$ cat src/rtl/axi4_lite_pkg.sv
// Shared AXI4-Lite types: bus configuration, response codes, and the command/response
// records used by the single-outstanding command master.
package axi4_lite_pkg;

  typedef struct packed {
    int unsigned A;
    int unsigned N;
  } axi4_lite_cfg_t;

  localparam int unsigned AXI4_LITE_A = 16;
  localparam int unsigned AXI4_LITE_N = 4;
  localparam axi4_lite_cfg_t AXI4_LITE_CFG = '{A: AXI4_LITE_A, N: AXI4_LITE_N};

  typedef logic [1:0] axi4_lite_resp_t;

  localparam axi4_lite_resp_t OKAY   = 2'b00;
  localparam axi4_lite_resp_t EXOKAY = 2'b01;
  localparam axi4_lite_resp_t SLVERR = 2'b10;
  localparam axi4_lite_resp_t DECERR = 2'b11;

  typedef struct packed {
    logic                          write;
    logic [AXI4_LITE_CFG.A-1:0]    addr;
    logic [AXI4_LITE_CFG.N*8-1:0]  wdata;
    logic [AXI4_LITE_CFG.N-1:0]    wstrb;
  } axi4_lite_cmd_t;

  typedef struct packed {
    logic                          write;
    logic [AXI4_LITE_CFG.N*8-1:0]  rdata;
    axi4_lite_resp_t               resp;
  } axi4_lite_rsp_t;

endpackage

$ cat src/rtl/axi4_lite_cmd_master.sv
// Single-outstanding AXI4-Lite master: one valid/ready command in, one AXI4-Lite
// transaction out, one response back. Slave responses are passed through untouched.
module axi4_lite_cmd_master
  import axi4_lite_pkg::*;
#(
  parameter int unsigned A = AXI4_LITE_A,
  parameter int unsigned N = AXI4_LITE_N
) (
  input  logic           aclk,
  input  logic           areset,
  input  logic           cmd_valid,
  output logic           cmd_ready,
  input  logic           cmd_write,
  input  logic [A-1:0]   cmd_addr,
  input  logic [N*8-1:0] cmd_wdata,
  input  logic [N-1:0]   cmd_wstrb,
  output logic           rsp_valid,
  input  logic           rsp_ready,
  output logic           rsp_write,
  output logic [N*8-1:0] rsp_rdata,
  output logic [1:0]     rsp_resp,
  output logic [A-1:0]   awaddr,
  output logic [2:0]     awprot,
  output logic           awvalid,
  input  logic           awready,
  output logic [N*8-1:0] wdata,
  output logic [N-1:0]   wstrb,
  output logic           wvalid,
  input  logic           wready,
  input  logic [1:0]     bresp,
  input  logic           bvalid,
  output logic           bready,
  output logic [A-1:0]   araddr,
  output logic [2:0]     arprot,
  output logic           arvalid,
  input  logic           arready,
  input  logic [N*8-1:0] rdata,
  input  logic [1:0]     rresp,
  input  logic           rvalid,
  output logic           rready
);

  typedef enum logic [2:0] {IDLE, WR, WB, RA, RD, RSP} state_t;

  state_t          state_reg, state_next;
  logic            write_reg;
  logic [A-1:0]    addr_reg;
  logic [N*8-1:0]  wdata_reg;
  logic [N-1:0]    wstrb_reg;
  logic            aw_pend_reg, w_pend_reg;
  logic [N*8-1:0]  rdata_reg;
  axi4_lite_resp_t resp_reg;

  always_ff @(posedge aclk or posedge areset) begin
    if (areset) state_reg <= IDLE;
    else        state_reg <= state_next;
  end

  // AW and W retire independently; leave WR once neither is still pending.
  always_comb begin
    state_next = state_reg;
    cmd_ready  = 1'b0;
    awvalid    = 1'b0;
    wvalid     = 1'b0;
    bready     = 1'b0;
    arvalid    = 1'b0;
    rready     = 1'b0;
    rsp_valid  = 1'b0;
    unique case (state_reg)
      IDLE: begin
        cmd_ready = ~areset;
        if (cmd_valid) state_next = cmd_write ? WR : RA;
      end
      WR: begin
        awvalid = aw_pend_reg;
        wvalid  = w_pend_reg;
        if ((!aw_pend_reg || awready) && (!w_pend_reg || wready)) state_next = WB;
      end
      WB: begin
        bready = 1'b1;
        if (bvalid) state_next = RSP;
      end
      RA: begin
        arvalid = 1'b1;
        if (arready) state_next = RD;
      end
      RD: begin
        rready = 1'b1;
        if (rvalid) state_next = RSP;
      end
      RSP: begin
        rsp_valid = 1'b1;
        if (rsp_ready) state_next = IDLE;
      end
      default: state_next = IDLE;
    endcase
  end

  always_ff @(posedge aclk or posedge areset) begin
    if (areset) begin
      write_reg   <= 1'b0;
      addr_reg    <= '0;
      wdata_reg   <= '0;
      wstrb_reg   <= '0;
      aw_pend_reg <= 1'b0;
      w_pend_reg  <= 1'b0;
      rdata_reg   <= '0;
      resp_reg    <= OKAY;
    end else begin
      unique case (state_reg)
        IDLE: if (cmd_valid) begin
          write_reg   <= cmd_write;
          addr_reg    <= cmd_addr;
          wdata_reg   <= cmd_wdata;
          wstrb_reg   <= cmd_wstrb;
          aw_pend_reg <= cmd_write;
          w_pend_reg  <= cmd_write;
          rdata_reg   <= '0;
          resp_reg    <= OKAY;
        end
        WR: begin
          if (awready) aw_pend_reg <= 1'b0;
          if (wready)  w_pend_reg  <= 1'b0;
        end
        WB: if (bvalid) resp_reg <= bresp;
        RD: if (rvalid) begin
          rdata_reg <= rdata;
          resp_reg  <= rresp;
        end
        default: ;
      endcase
    end
  end

  assign awaddr    = addr_reg;
  assign araddr    = addr_reg;
  assign awprot    = 3'b000;
  assign arprot    = 3'b000;
  assign wdata     = wdata_reg;
  assign wstrb     = wstrb_reg;
  assign rsp_write = write_reg;
  assign rsp_rdata = rdata_reg;
  assign rsp_resp  = resp_reg;

endmodule

$ cat config.mk
export PLATFORM = ihp-sg13g2
export DESIGN_NAME = axi4_lite_cmd_master
export DESIGN_NICKNAME = d
export VERILOG_FILES = /design/src/rtl/axi4_lite_pkg.sv /design/src/rtl/axi4_lite_cmd_master.sv
export SDC_FILE = /design/constraint.sdc
export NUM_CORES = 1
export LEC_CHECK = 0
export BUFFER_PORTS_ARGS = -buffer_cell sg13g2_buf_2
export CAP_MARGIN = 20
export CORE_UTILIZATION = 43
export DETAILED_ROUTE_END_ITERATION = 6
export GPL_TIMING_DRIVEN = 0
export PLACE_DENSITY = 0.78
export SETUP_SLACK_MARGIN = 0.02
export SLEW_MARGIN = 20
export SYNTH_ARGS = -nofsm -noshare
export SYNTH_HDL_FRONTEND = slang
export SYNTH_SLANG_ARGS = --single-unit
$ cat constraint.sdc
create_clock -name aclk -period 2 [get_ports aclk]
set_input_delay 0.2 -clock aclk [delete_from_list [all_inputs] [get_ports aclk]]
set_output_delay 0.2 -clock aclk [all_outputs]
set_load 0.02 [all_outputs]
## Yosys cells after proc, flatten, opt, wreduce, memory -nomap -nowiden

Index checks and enable logic that the tools add are counted.
W data, S select, Z words.

| storage, ports and cells | value |
|---|---|
| output and inout bits | 116 |
| flip-flop bits (word level) | 92 |
| input bits | 98 |

| cells by class | value |
|---|---|
| mux-type cells | 27 |
| eq/ne operators | 13 |
| bitwise logic cells | 1 |
| reduce and logical (&&, ||, !) cells | 15 |

Operators with widths:

| cell | number |
|---|---|
| $mux W32 | 2 |
| $pmux W32 S2 | 1 |
| $mux W3 | 6 |
| $pmux W3 S6 | 1 |
| $ne A2 B2 Y1 const B | 8 |
| $mux W1 | 10 |
| $reduce_and A3 Y1 | 3 |
| $mux W2 | 4 |
| $eq A3 B2 Y1 const B | 2 |
| $eq A3 B3 Y1 const B | 2 |
| $pmux W2 S3 | 1 |
| $reduce_and A6 Y1 | 1 |
| $pmux W1 S2 | 2 |
| $reduce_and A4 Y1 | 1 |
| $reduce_bool A2 Y1 | 2 |
| $eq A3 B1 Y1 const B | 1 |
| $logic_not A3 Y1 | 1 |
| $reduce_bool A3 Y1 | 1 |
| $logic_not A1 Y1 | 2 |
| $logic_or A1 B1 Y1 | 2 |
| $reduce_and A2 Y1 | 1 |
| $logic_and A1 B1 Y1 | 1 |
| $not A1 Y1 | 1 |

## Longest topological paths before layout

Gate-level depths: netlist of run 1.

| logic depth | value |
|---|---|
| depth in word-level cells | 5 |
| depth in mapped cells | 6 |
| depth with buffers taken out | 4 |

## Worst setup path before layout of run 1

OpenSTA, ideal clock, no wires.

| timing path | value |
|---|---|
| path kind | input-to-output |
| start point | input areset |
| end point | output cmd_ready |
| arrival | 1.881 ns |
| path slack | -0.081 ns |
| buffers on the path | 0 |
| cell stages on the path | 2 |
| cell sequence | inv_1 and2_1 |

| between the ends | value |
|---|---|
| longest elaborated chain between the ends | 2 |

Ends and longest elaborated chain:

| item | line | source |
|---|---|---|
| start, declared | axi4_lite_cmd_master.sv:10 | `input logic areset,` |
| $not A1 Y1 | axi4_lite_cmd_master.sv:71 | `cmd_ready = ~areset;` |
| $mux W1 | axi4_lite_cmd_master.sv:69 | `unique case (state_reg)` |
| end, declared | axi4_lite_cmd_master.sv:12 | `output logic cmd_ready,` |

No other way between the ends.

## Final worst setup path of run 1

| timing path | value |
|---|---|
| start point | register state_reg[0] |
| end point | register wdata_reg[19], in the netlist wdata[19] |

| between the ends | value |
|---|---|
| longest elaborated chain between the ends | 2 |

Ends and longest elaborated chain:

| item | line | source |
|---|---|---|
| start, declared | axi4_lite_cmd_master.sv:45 | `state_t state_reg, state_next;` |
| start signal, assigned | axi4_lite_cmd_master.sv:56 | `else state_reg <= state_next;` |
| $logic_not A3 Y1 | axi4_lite_cmd_master.sv:110 | `unique case (state_reg)` |
| $reduce_and A2 Y1 (no line) | - |  |
| end signal, assigned | axi4_lite_cmd_master.sv:114 | `wdata_reg <= cmd_wdata;` |
| end, declared | axi4_lite_cmd_master.sv:48 | `logic [N*8-1:0] wdata_reg;` |

No other way between the ends.
A chain may end at the register's enable or synchronous reset.

==> flow_summary.json, run 1 <==
{
  "synth_seq_cells": 92,
  "comb_power_share_pct": 37.3,
  "fillCellCount": 861,
  "finalHoldWorstSlack_ns": 0.02629,
  "drv_fanout": 1,
  "vias_per_cell": 5.312,
  "drtIter0Drc": 142,
  "p_clk_share_pct": 13.1,
  "yosys_warnings": 1,
  "ctsResizeCount": 0,
  "endpoint_kind": "register",
  "status": "complete, but fails checks",
  "gp_congestion": 0.5887,
  "cts_max_level": 4,
  "grt_max_degree": 17,
  "power.density_nw_per_um2": 820.1,
  "syn_inst": 334,
  "vias": 3187,
  "leakage_nw": 504.5,
  "report.final.hold_viol_count": 0,
  "power_frac_seq_pct": 49.6,
  "syn_to_final_growth_pct": 34.88,
  "p_sw_w": 0.002332,
  "cp_slowest_cell": "buf_1",
  "grt_pass1_wl_um": 25740,
  "ys_top_cells_by_area": "dfrbpq_1, mux2_1, nand3_1",
  "clockBufferDepth": 2,
  "min_period_ns": 1.753,
  "start_util_pct": 43.90,
  "avgRoutedWirePerCell_um": 28.83,
  "ctsHoldBuffers": 0,
  "die_x_um": 165.9,
  "critical_path_arrival_ns": 1.97,
  "tightest_slew_ns": 0.3953,
  "syn_area_per_cell_um2": 22.06,
  "post-route-drc-count": 0,
  "clock_latency_ns": 0.34,
  "rows": 34,
  "synth_top_area_share_pct": 61.18,
  "drv_cap": 0,
  "taps": 0,
  "startpoint_type": "register",
  "tns_ns": 0,
  "grt_pass1_vias": 3507,
  "cts-buffers-inserted": 17,
  "cts.sink_count": 92,
  "coreArea_um2": 16780,
  "max_stage_delay_ns": 0.33,
  "die-area_um2": 27520,
  "synth_cell_types": 25,
  "irDropWorstVdd_v": 0.005110,
  "ys.flop_type": "dfrbpq_1",
  "crit_path_max_fanout": 8,
  "p_int_w": 0.005815,
  "cp_common_cell": "buf_1",
  "instances_no_fill": 600,
  "maxSlewViolCount": 0,
  "worstPathCellList": "buf_16 > buf_1 > nor3_2 > nand2_2 > buf_8 > buf_1 > buf_16 > buf_1 > mux2_1",
  "drive_gt1_share_pct": 41.17,
  "grt_overflow_total": 0,
  "hpwl_um": 14290,
  "cts_tree": "built",
  "die_height_um": 165.9,
  "required_ns": 2.22,
  "yosysSeqAreaShare_pct": 61.18,
  "io_pins": 214,
  "rsz0062_at_grt": "no",
  "synth_area_leader_cell": "dfrbpq_1",
  "grt_antenna_before_repair": 0,
  "fin_skew_ns": 0.004231,
  "violations": "fanout limit",
  "routed_wirelength_um": 17300,
  "root_buffer": "buf_4",
  "nets": 696,
  "cts_setup_buffers": 0,
  "drt-pass1-iter-count": 4,
  "grt_usage_pct": 8.383,
  "n_antenna_cell": 0,
  "placedCellCount": 579,
  "clock.fmax_ghz": 0.5705,
  "portBuffers": 207,
  "max_slew_margin_pct": 84.23,
  "setup_viol": 0,
  "switching_share_pct": 28.62,
  "worstSetupPathType": "register to register",
  "fin_crit_sh_pct": 87.64,
  "clk_pin_slew_ns": 0.04,
  "drtAntennaViolNets": 0,
  "syn_area_um2": 7366,
  "holdCritPathClass": "input port to register"
}
==> through the flow <==
stage	instance area, um2	util, %	worst slack (ns)	total power (W)
finish	9936	59.21	0.2471	0.008148
global route	9936	59.21	0.1097	0.008535
CTS	9936	59.21	0.2232	0.008214
detailed placement	9522	56.75	0.2207	0.007135
global placement	9282	55.32	0.2922	0.006992
floorplan	7405	-	0.6486	0.005891
==> path summary, 6_finish.rpt <==
| path | start | end | slack [ns] | depth (start not counted) |
|---|---|---|---|---|
| max in group asynchronous | areset | araddr[14]$_DFFE_PP0P_ | 1.21 | 5 |
| worst min register to register | rsp_rdata[20]$_DFFE_PP0P_ | rsp_rdata[20]$_DFFE_PP0P_ | 0.30 | 2 |
| worst max register to register | state_reg[0]$_DFFE_PP0P_ | wdata[19]$_DFFE_PP0P_ | 0.25 | 9 |
| min in group asynchronous | areset | rsp_rdata[3]$_DFFE_PP0P_ | 0.22 | 3 |
| worst max-delay path | state_reg[0]$_DFFE_PP0P_ | wdata[19]$_DFFE_PP0P_ | 0.25 | 9 |
| worst min-delay path | rdata[24] | rsp_rdata[24]$_DFFE_PP0P_ | 0.03 | 3 |
==> layer usage <==
| layer | vias up | global-route usage, % | wire length [um] |
|---|---|---|---|
| Metal1 | 1700 | - | - |
| Metal2 | 1460 | 21.47 | 9707 |
| Metal3 | 27 | 13.04 | 7411 |
| Metal4 | 0 | 0 | 181 |
| Metal5 | - | 0 | 0 |
==> area by class of cell <==
| type | count | area (um2) | area share (%) |
|---|---|---|---|
| repair buffers | 240 | 2117 | 21.31 |
| plain buffers | 41 | 622.3 | 6.264 |
| multi-input cells | 163 | 2028 | 20.42 |
| flip-flops and latches | 92 | 4507 | 45.36 |
| clock inverters | 4 | 21.77 | 0.2191 |
| clock buffers | 17 | 391.9 | 3.944 |
| tie cells | 6 | 43.55 | 0.4383 |
| inverters | 37 | 203.2 | 2.045 |
==> cells by family after synthesis <==
kind of cell           count (synthesis)  synth area share (%)
AO/OA/AOI/OAI                         44                 5.590
AND/OR/NAND/NOR                       60                 7.414
multiplexers                          59                 14.53
other                                  1               0.09852
buffers and inverters                 78                 11.18
flip-flops                            92                 61.18
==> synthesized netlist by cell type, types with 3 or more instances <==
| master | n |
|---|---|
| nand3_1 | 36 |
| inv_1 | 37 |
| nor2_1 | 5 |
| buf_16 | 6 |
| nand2_1 | 3 |
| mux2_1 | 59 |
| a21oi_1 | 4 |
| and2_1 | 6 |
| buf_1 | 22 |
| buf_4 | 8 |
| o21ai_1 | 36 |
| buf_2 | 3 |
| dfrbpq_1 | 92 |
==> critical path: cells and delay by family (launching register included) <==
family / cells / cell delay [ns]
mux: 1 / 0.22
simple gates: 2 / 0.14
buf+inv: 6 / 1.06
flops: 1 / 0.22
==> layout by cell type (no fill, tap or decap) <==
cell type / synthesis / routed
a21o_1: 1 / 1
a21oi_1: 4 / 4
a221oi_1: 1 / 1
a22oi_1: 2 / 2
and2_1: 6 / 6
buf_1: 22 / 55
buf_16: 6 / 6
buf_2: 3 / 210
buf_4: 8 / 9
buf_8: 2 / 18
dfrbpq_1: 92 / 92
inv_1: 37 / 40
inv_2: 0 / 1
mux2_1: 59 / 59
nand2_1: 3 / 3
nand2_2: 1 / 1
nand2b_1: 2 / 2
nand3_1: 36 / 36
nand3b_1: 1 / 1
nor2_1: 5 / 5
nor2b_1: 2 / 2
nor2b_2: 1 / 1
nor3_2: 1 / 1
o21ai_1: 36 / 36
or2_1: 2 / 2
tielo: 1 / 6
==> power groups by stage <==
stage	clock network, W	logic (W)	registers (W)
floorplan	0	0.00140	0.00449
global placement	0	0.00294	0.00405
detailed placement	0	0.00307	0.00406
CTS	0.00109	0.00307	0.00405
global route	0.00116	0.00324	0.00413
finish	0.00107	0.00304	0.00404
No activity file was read; power rests on OpenSTA's default activity.
==> inputs of run 2 (changes only) <==
Settings changed: GPL_TIMING_DRIVEN 0 to not set, PLACE_DENSITY 0.78 to 0.88, SLEW_MARGIN 20 to not set.
==> flow_summary.json, run 2 (synthesis gave the netlist of run 1 again) <==
{
  "clock_latency_ns": 0.33,
  "clockBufferDepth": 2,
  "reg2reg_from": "state_reg[2]$_DFFE_PP0P_",
  "fillCellCount": 888,
  "r2r_cells": 8,
  "grt_max_degree": 17,
  "cts-buffers-inserted": 17,
  "vias_per_cell": 5.381,
  "reg2reg_setup_slack_ns": 0.51,
  "required_ns": 1.80,
  "dr_wl_metal4_um": 105,
  "gp_congestion": 0.5981,
  "n_antenna_cell": 0,
  "pre_cts_ws_ns": 0.5472,
  "routed_wirelength_um": 16770,
  "status": "complete, but fails checks",
  "syn_to_final_growth_pct": 27.32,
  "violations": "fanout limit",
  "final_cell_mix": "buf_2, dfrbpq_1, mux2_1",
  "grt_pass1_vias": 3333,
  "report.final.hold_viol_count": 0,
  "reg2reg_to": "rsp_rdata[1]$_DFFE_PP0P_",
  "ctsResizeCount": 0,
  "coreArea_um2": 16780,
  "holdCritPathClass": "input port to register",
  "startpoint_type": "register",
  "cts_setup_buffers": 0,
  "cts_max_level": 4,
  "grt_usage_pct": 8.170,
  "root_buffer": "buf_4",
  "taps": 0,
  "drtAntennaViolNets": 0,
  "min_period_ns": 1.518,
  "worstSetupEndpoint": "rready",
  "drtIter0Drc": 168,
  "hpwl_um": 13890,
  "placed_cell_area_um2": 8965,
  "post-route-drc-count": 0,
  "grt_overflow_total": 0,
  "clk_pin_slew_ns": 0.03,
  "cts.sink_count": 92,
  "rsz0062_at_grt": "no",
  "fin_skew_ns": 0.005500,
  "dr_wl_metal3_um": 7153,
  "tightest_slew_ns": 0.2282,
  "maxSlewViolCount": 0,
  "die-area_um2": 27520,
  "crit_start": "state_reg[1]$_DFFE_PP0P_",
  "setup_slack_ns": 0.4819,
  "placedCellCount": 546,
  "tns_ns": 0,
  "instances_no_fill": 567,
  "drive_gt1_share_pct": 40.39,
  "nets": 663,
  "irDropWorstVdd_v": 0.009131,
  "wl_metal2_um": 9507,
  "drv_fanout": 1,
  "critical_path_arrival_ns": 1.32,
  "die_x_um": 165.9,
  "clock.fmax_ghz": 0.6587,
  "avgRoutedWirePerCell_um": 29.57,
  "max_slew_margin_pct": 90.90,
  "drv_cap": 0,
  "setup_viol": 0,
  "drt-pass1-iter-count": 4,
  "vias": 3051,
  "grt_antenna_before_repair": 0,
  "grt_pass1_wl_um": 25060,
  "start_util_pct": 43.90,
  "final_common_cell": "buf_2",
  "portBuffers": 207,
  "stdcell_area_um2": 9379,
  "fin_crit_sh_pct": 75.90,
  "worstSetupPathType": "register to primary output",
  "power.density_nw_per_um2": 831.7,
  "rows": 34,
  "leakage_nw": 529.4,
  "cts_tree": "built",
  "crit_path_max_fanout": 8,
  "die_height_um": 165.9,
  "ctsHoldBuffers": 0,
  "endpoint_kind": "primary output",
  "io_pins": 214
}
run 2: cell count changes in the layout (fill, tap and decap cells not counted), sizes merged:
cell  previous run  this run
buf            298       265
run 2: per-layer routing:
metal	GRT usage (%)	part of all wire (%)
Metal5	0	0
Metal3	12.28	43
Metal4	0	0.63
Metal2	21.49	57
run 2: worst min-delay path by stage:
| stage | start | endpoint | slack, ns | cells after the start |
|---|---|---|---|---|
| after global routing | rdata[20] | rsp_rdata[20]$_DFFE_PP0P_ | 0.01 | 3 |
| after global placement | rsp_rdata[27]$_DFFE_PP0P_ | rsp_rdata[27]$_DFFE_PP0P_ | 0.29 | 2 |
| after floorplan | rdata[0] | rsp_rdata[0]$_DFFE_PP0P_ | 0.30 | 2 |
| after detailed placement | rsp_rdata[29]$_DFFE_PP0P_ | rsp_rdata[29]$_DFFE_PP0P_ | 0.29 | 2 |
| final | rdata[14] | rsp_rdata[14]$_DFFE_PP0P_ | 0.03 | 3 |
| after CTS | rdata[14] | rsp_rdata[14]$_DFFE_PP0P_ | 0.02 | 3 |
run 2: critical path, stage by stage, from the launching register on:
cell,delay (ns)
dfrbpq_1,0.24
nor2_1,0.15
and2_1,0.26
buf_1,0.19
buf_2,0.14
run 2: power by group:
group | switching (W) | internal (W) | total [W]
Sequential | 0.000343 | 0.00373 | 0.00407
Combinational | 0.00147 | 0.00120 | 0.00268
Clock | 0.000447 | 0.000609 | 0.00106
Total | 0.00226 | 0.00554 | 0.00780
run 2: cell type report:
type                    count  area, um2  share of cell area [%]
clock buffers              17      391.9                   4.179
flip-flops and latches     92       4507                   48.06
repair buffers            248       2183                   23.27
clock inverters             4      21.77                  0.2322
multi-input cells         163       2028                   21.63
inverters                  37      203.2                   2.167
tie cells                   6      43.55                  0.4643
run 2: metrics by stage:
step                utilization (%)  power [W]  hold slack (ns)
floorplan                         -   0.005891           0.2988
global placement              53.43   0.006689           0.2870
CTS                           55.89   0.007865          0.01805
global route                  55.89   0.008158          0.01188
finish                        55.89   0.007801          0.03168
detailed placement            53.43   0.006790           0.2918
==> inputs of run 3 (changes only) <==
Settings changed: CORE_UTILIZATION 43 to 48, PLACE_DENSITY 0.88 to 0.92.
Clock period 2 ns to 1.6 ns, I/O delays scaled along.
==> flow_summary.json, run 3 (synthesis gave the netlist of run 1 again) <==
{
  "cts_max_level": 4,
  "critical_path_arrival_ns": 1.29,
  "grt_pass1_vias": 3495,
  "grt_pass1_wl_um": 26940,
  "worstPathCellList": "nor2_1 > and2_1 > buf_1 > buf_2",
  "tightest_slew_ns": 0.2543,
  "syn_to_final_growth_pct": 42.54,
  "drv_fanout": 1,
  "violations": "fanout limit",
  "grt_antenna_before_repair": 0,
  "startpoint_type": "register",
  "taps": 0,
  "min_period_ns": 1.448,
  "report.final.hold_viol_count": 0,
  "grt_usage_pct": 9.542,
  "cts_tree": "built",
  "clock_latency_ns": 0.33,
  "leakage_nw": 378.4,
  "drt-pass1-iter-count": 4,
  "portBuffers": 207,
  "wl_metal2_um": 11450,
  "fin_skew_ns": 0.002568,
  "cts-buffers-inserted": 17,
  "placedCellCount": 553,
  "hpwl_um": 13960,
  "required_ns": 1.44,
  "rows": 32,
  "maxSlewViolCount": 0,
  "power.density_nw_per_um2": 946.7,
  "stdcell_area_um2": 10500,
  "irDropWorstVdd_v": 0.01600,
  "routed_wirelength_um": 19410,
  "endpoint_kind": "primary output",
  "fin_util_pct": 70.37,
  "multi_input_area_um2": 2028,
  "placed_cell_area_um2": 9025,
  "drtAntennaViolNets": 0,
  "nets": 735,
  "top_layer": "Metal4",
  "clock.fmax_ghz": 0.6904,
  "clk_pin_slew_ns": 0.03,
  "path_delay_family": "simple AND/OR/NAND/NOR gates",
  "finalHoldWorstSlack_ns": 0.01444,
  "clockBufferDepth": 2,
  "drv_cap": 0,
  "rsz0062_at_grt": "no",
  "die_x_um": 158.9,
  "drtIter0Drc": 232,
  "cts.sink_count": 92,
  "max_stage_delay_ns": 0.24,
  "gp_congestion": 0.5852,
  "grt_max_degree": 17,
  "final_common_cell": "buf_2",
  "vias_per_cell": 5.532,
  "cp_slowest_cell": "dfrbpq_1",
  "instances_no_fill": 639,
  "die_height_um": 158.9,
  "dr_wl_metal4_um": 472,
  "post-route-drc-count": 0,
  "seq_area_um2": 4507,
  "grt_overflow_total": 0,
  "io_pins": 214,
  "n_antenna_cell": 0,
  "status": "complete, but fails checks",
  "final_cell_mix": "buf_2, dfrbpq_1, dlygate4sd3_1",
  "holdCritPathClass": "input port to register",
  "drive_gt1_share_pct": 36.62,
  "vias": 3535,
  "fillCellCount": 621,
  "avgRoutedWirePerCell_um": 30.37,
  "max_slew_margin_pct": 89.86,
  "worstSetupPathType": "register to primary output",
  "setup_viol": 0,
  "dr_wl_metal3_um": 7482,
  "crit_path_max_fanout": 8,
  "cts_setup_buffers": 0,
  "fin_crit_sh_pct": 90.53,
  "die-area_um2": 25240,
  "coreArea_um2": 14920,
  "path_buf_inv": 2,
  "tns_ns": 0,
  "ctsResizeCount": 0,
  "start_util_pct": 49.37,
  "root_buffer": "buf_4"
}
[run 3: changes by cell type in the layout (fill, tap and decap cells not counted)]
cell | previous run | this run
dlygate4sd3_1 | 0 | 65
buf_2 | 207 | 212
buf_1 | 40 | 42
[run 3: metrics by stage]
step	power (W)	setup slack [ns]
floorplan	0.007364	0.3286
global placement	0.008372	0.4564
detailed placement	0.008498	0.3415
CTS	0.009875	0.1482
global route	0.01040	0.04860
finish	0.009940	0.1516
[run 3: timing repair]
action,in CTS,in global routing
setup endpoints to repair,0,0
hold endpoints to repair,27,38
hold buffers,27,38
[run 3: final timing paths]
kind	end	slack, ns	from	cells past startpoint
max	rready	0.15	state_reg[1]$_DFFE_PP0P_	4
min	rsp_rdata[6]$_DFFE_PP0P_	0.01	rdata[6]	3
max reg2reg	rsp_rdata[26]$_DFFE_PP0P_	0.29	state_reg[2]$_DFFE_PP0P_	6
min reg2reg	rsp_rdata[21]$_DFFE_PP0P_	0.30	rsp_rdata[21]$_DFFE_PP0P_	2
max in group asynchronous	rsp_rdata[29]$_DFFE_PP0P_	0.95	areset	4
min in group asynchronous	araddr[0]$_DFFE_PP0P_	0.26	areset	3
[run 3: layout make-up]
cell class	instances	area share [%]
flip-flops and latches	92	42.92
repair buffers	320	31.47
multi-input cells	163	19.32
clock buffers	17	3.733
inverters	37	1.935
tie cells	6	0.4147
clock inverters	4	0.2074
[run 3: worst min-delay path: stages]
cell     delay, ns
buf_2         0.06
nand3_1       0.04
o21ai_1       0.05
[run 3: power by group]
part | switching, W | internal [W]
Combinational | 0.00191 | 0.00161
Clock | 0.000562 | 0.000761
Sequential | 0.000436 | 0.00466
[run 3: metal layers]
| metal | track usage (%) | vias to the layer above |
|---|---|---|
| Metal5 | 0 | - |
| Metal4 | 0 | 0 |
| Metal3 | 13.69 | 76 |
| Metal2 | 26.00 | 1677 |
| Metal1 | - | 1782 |
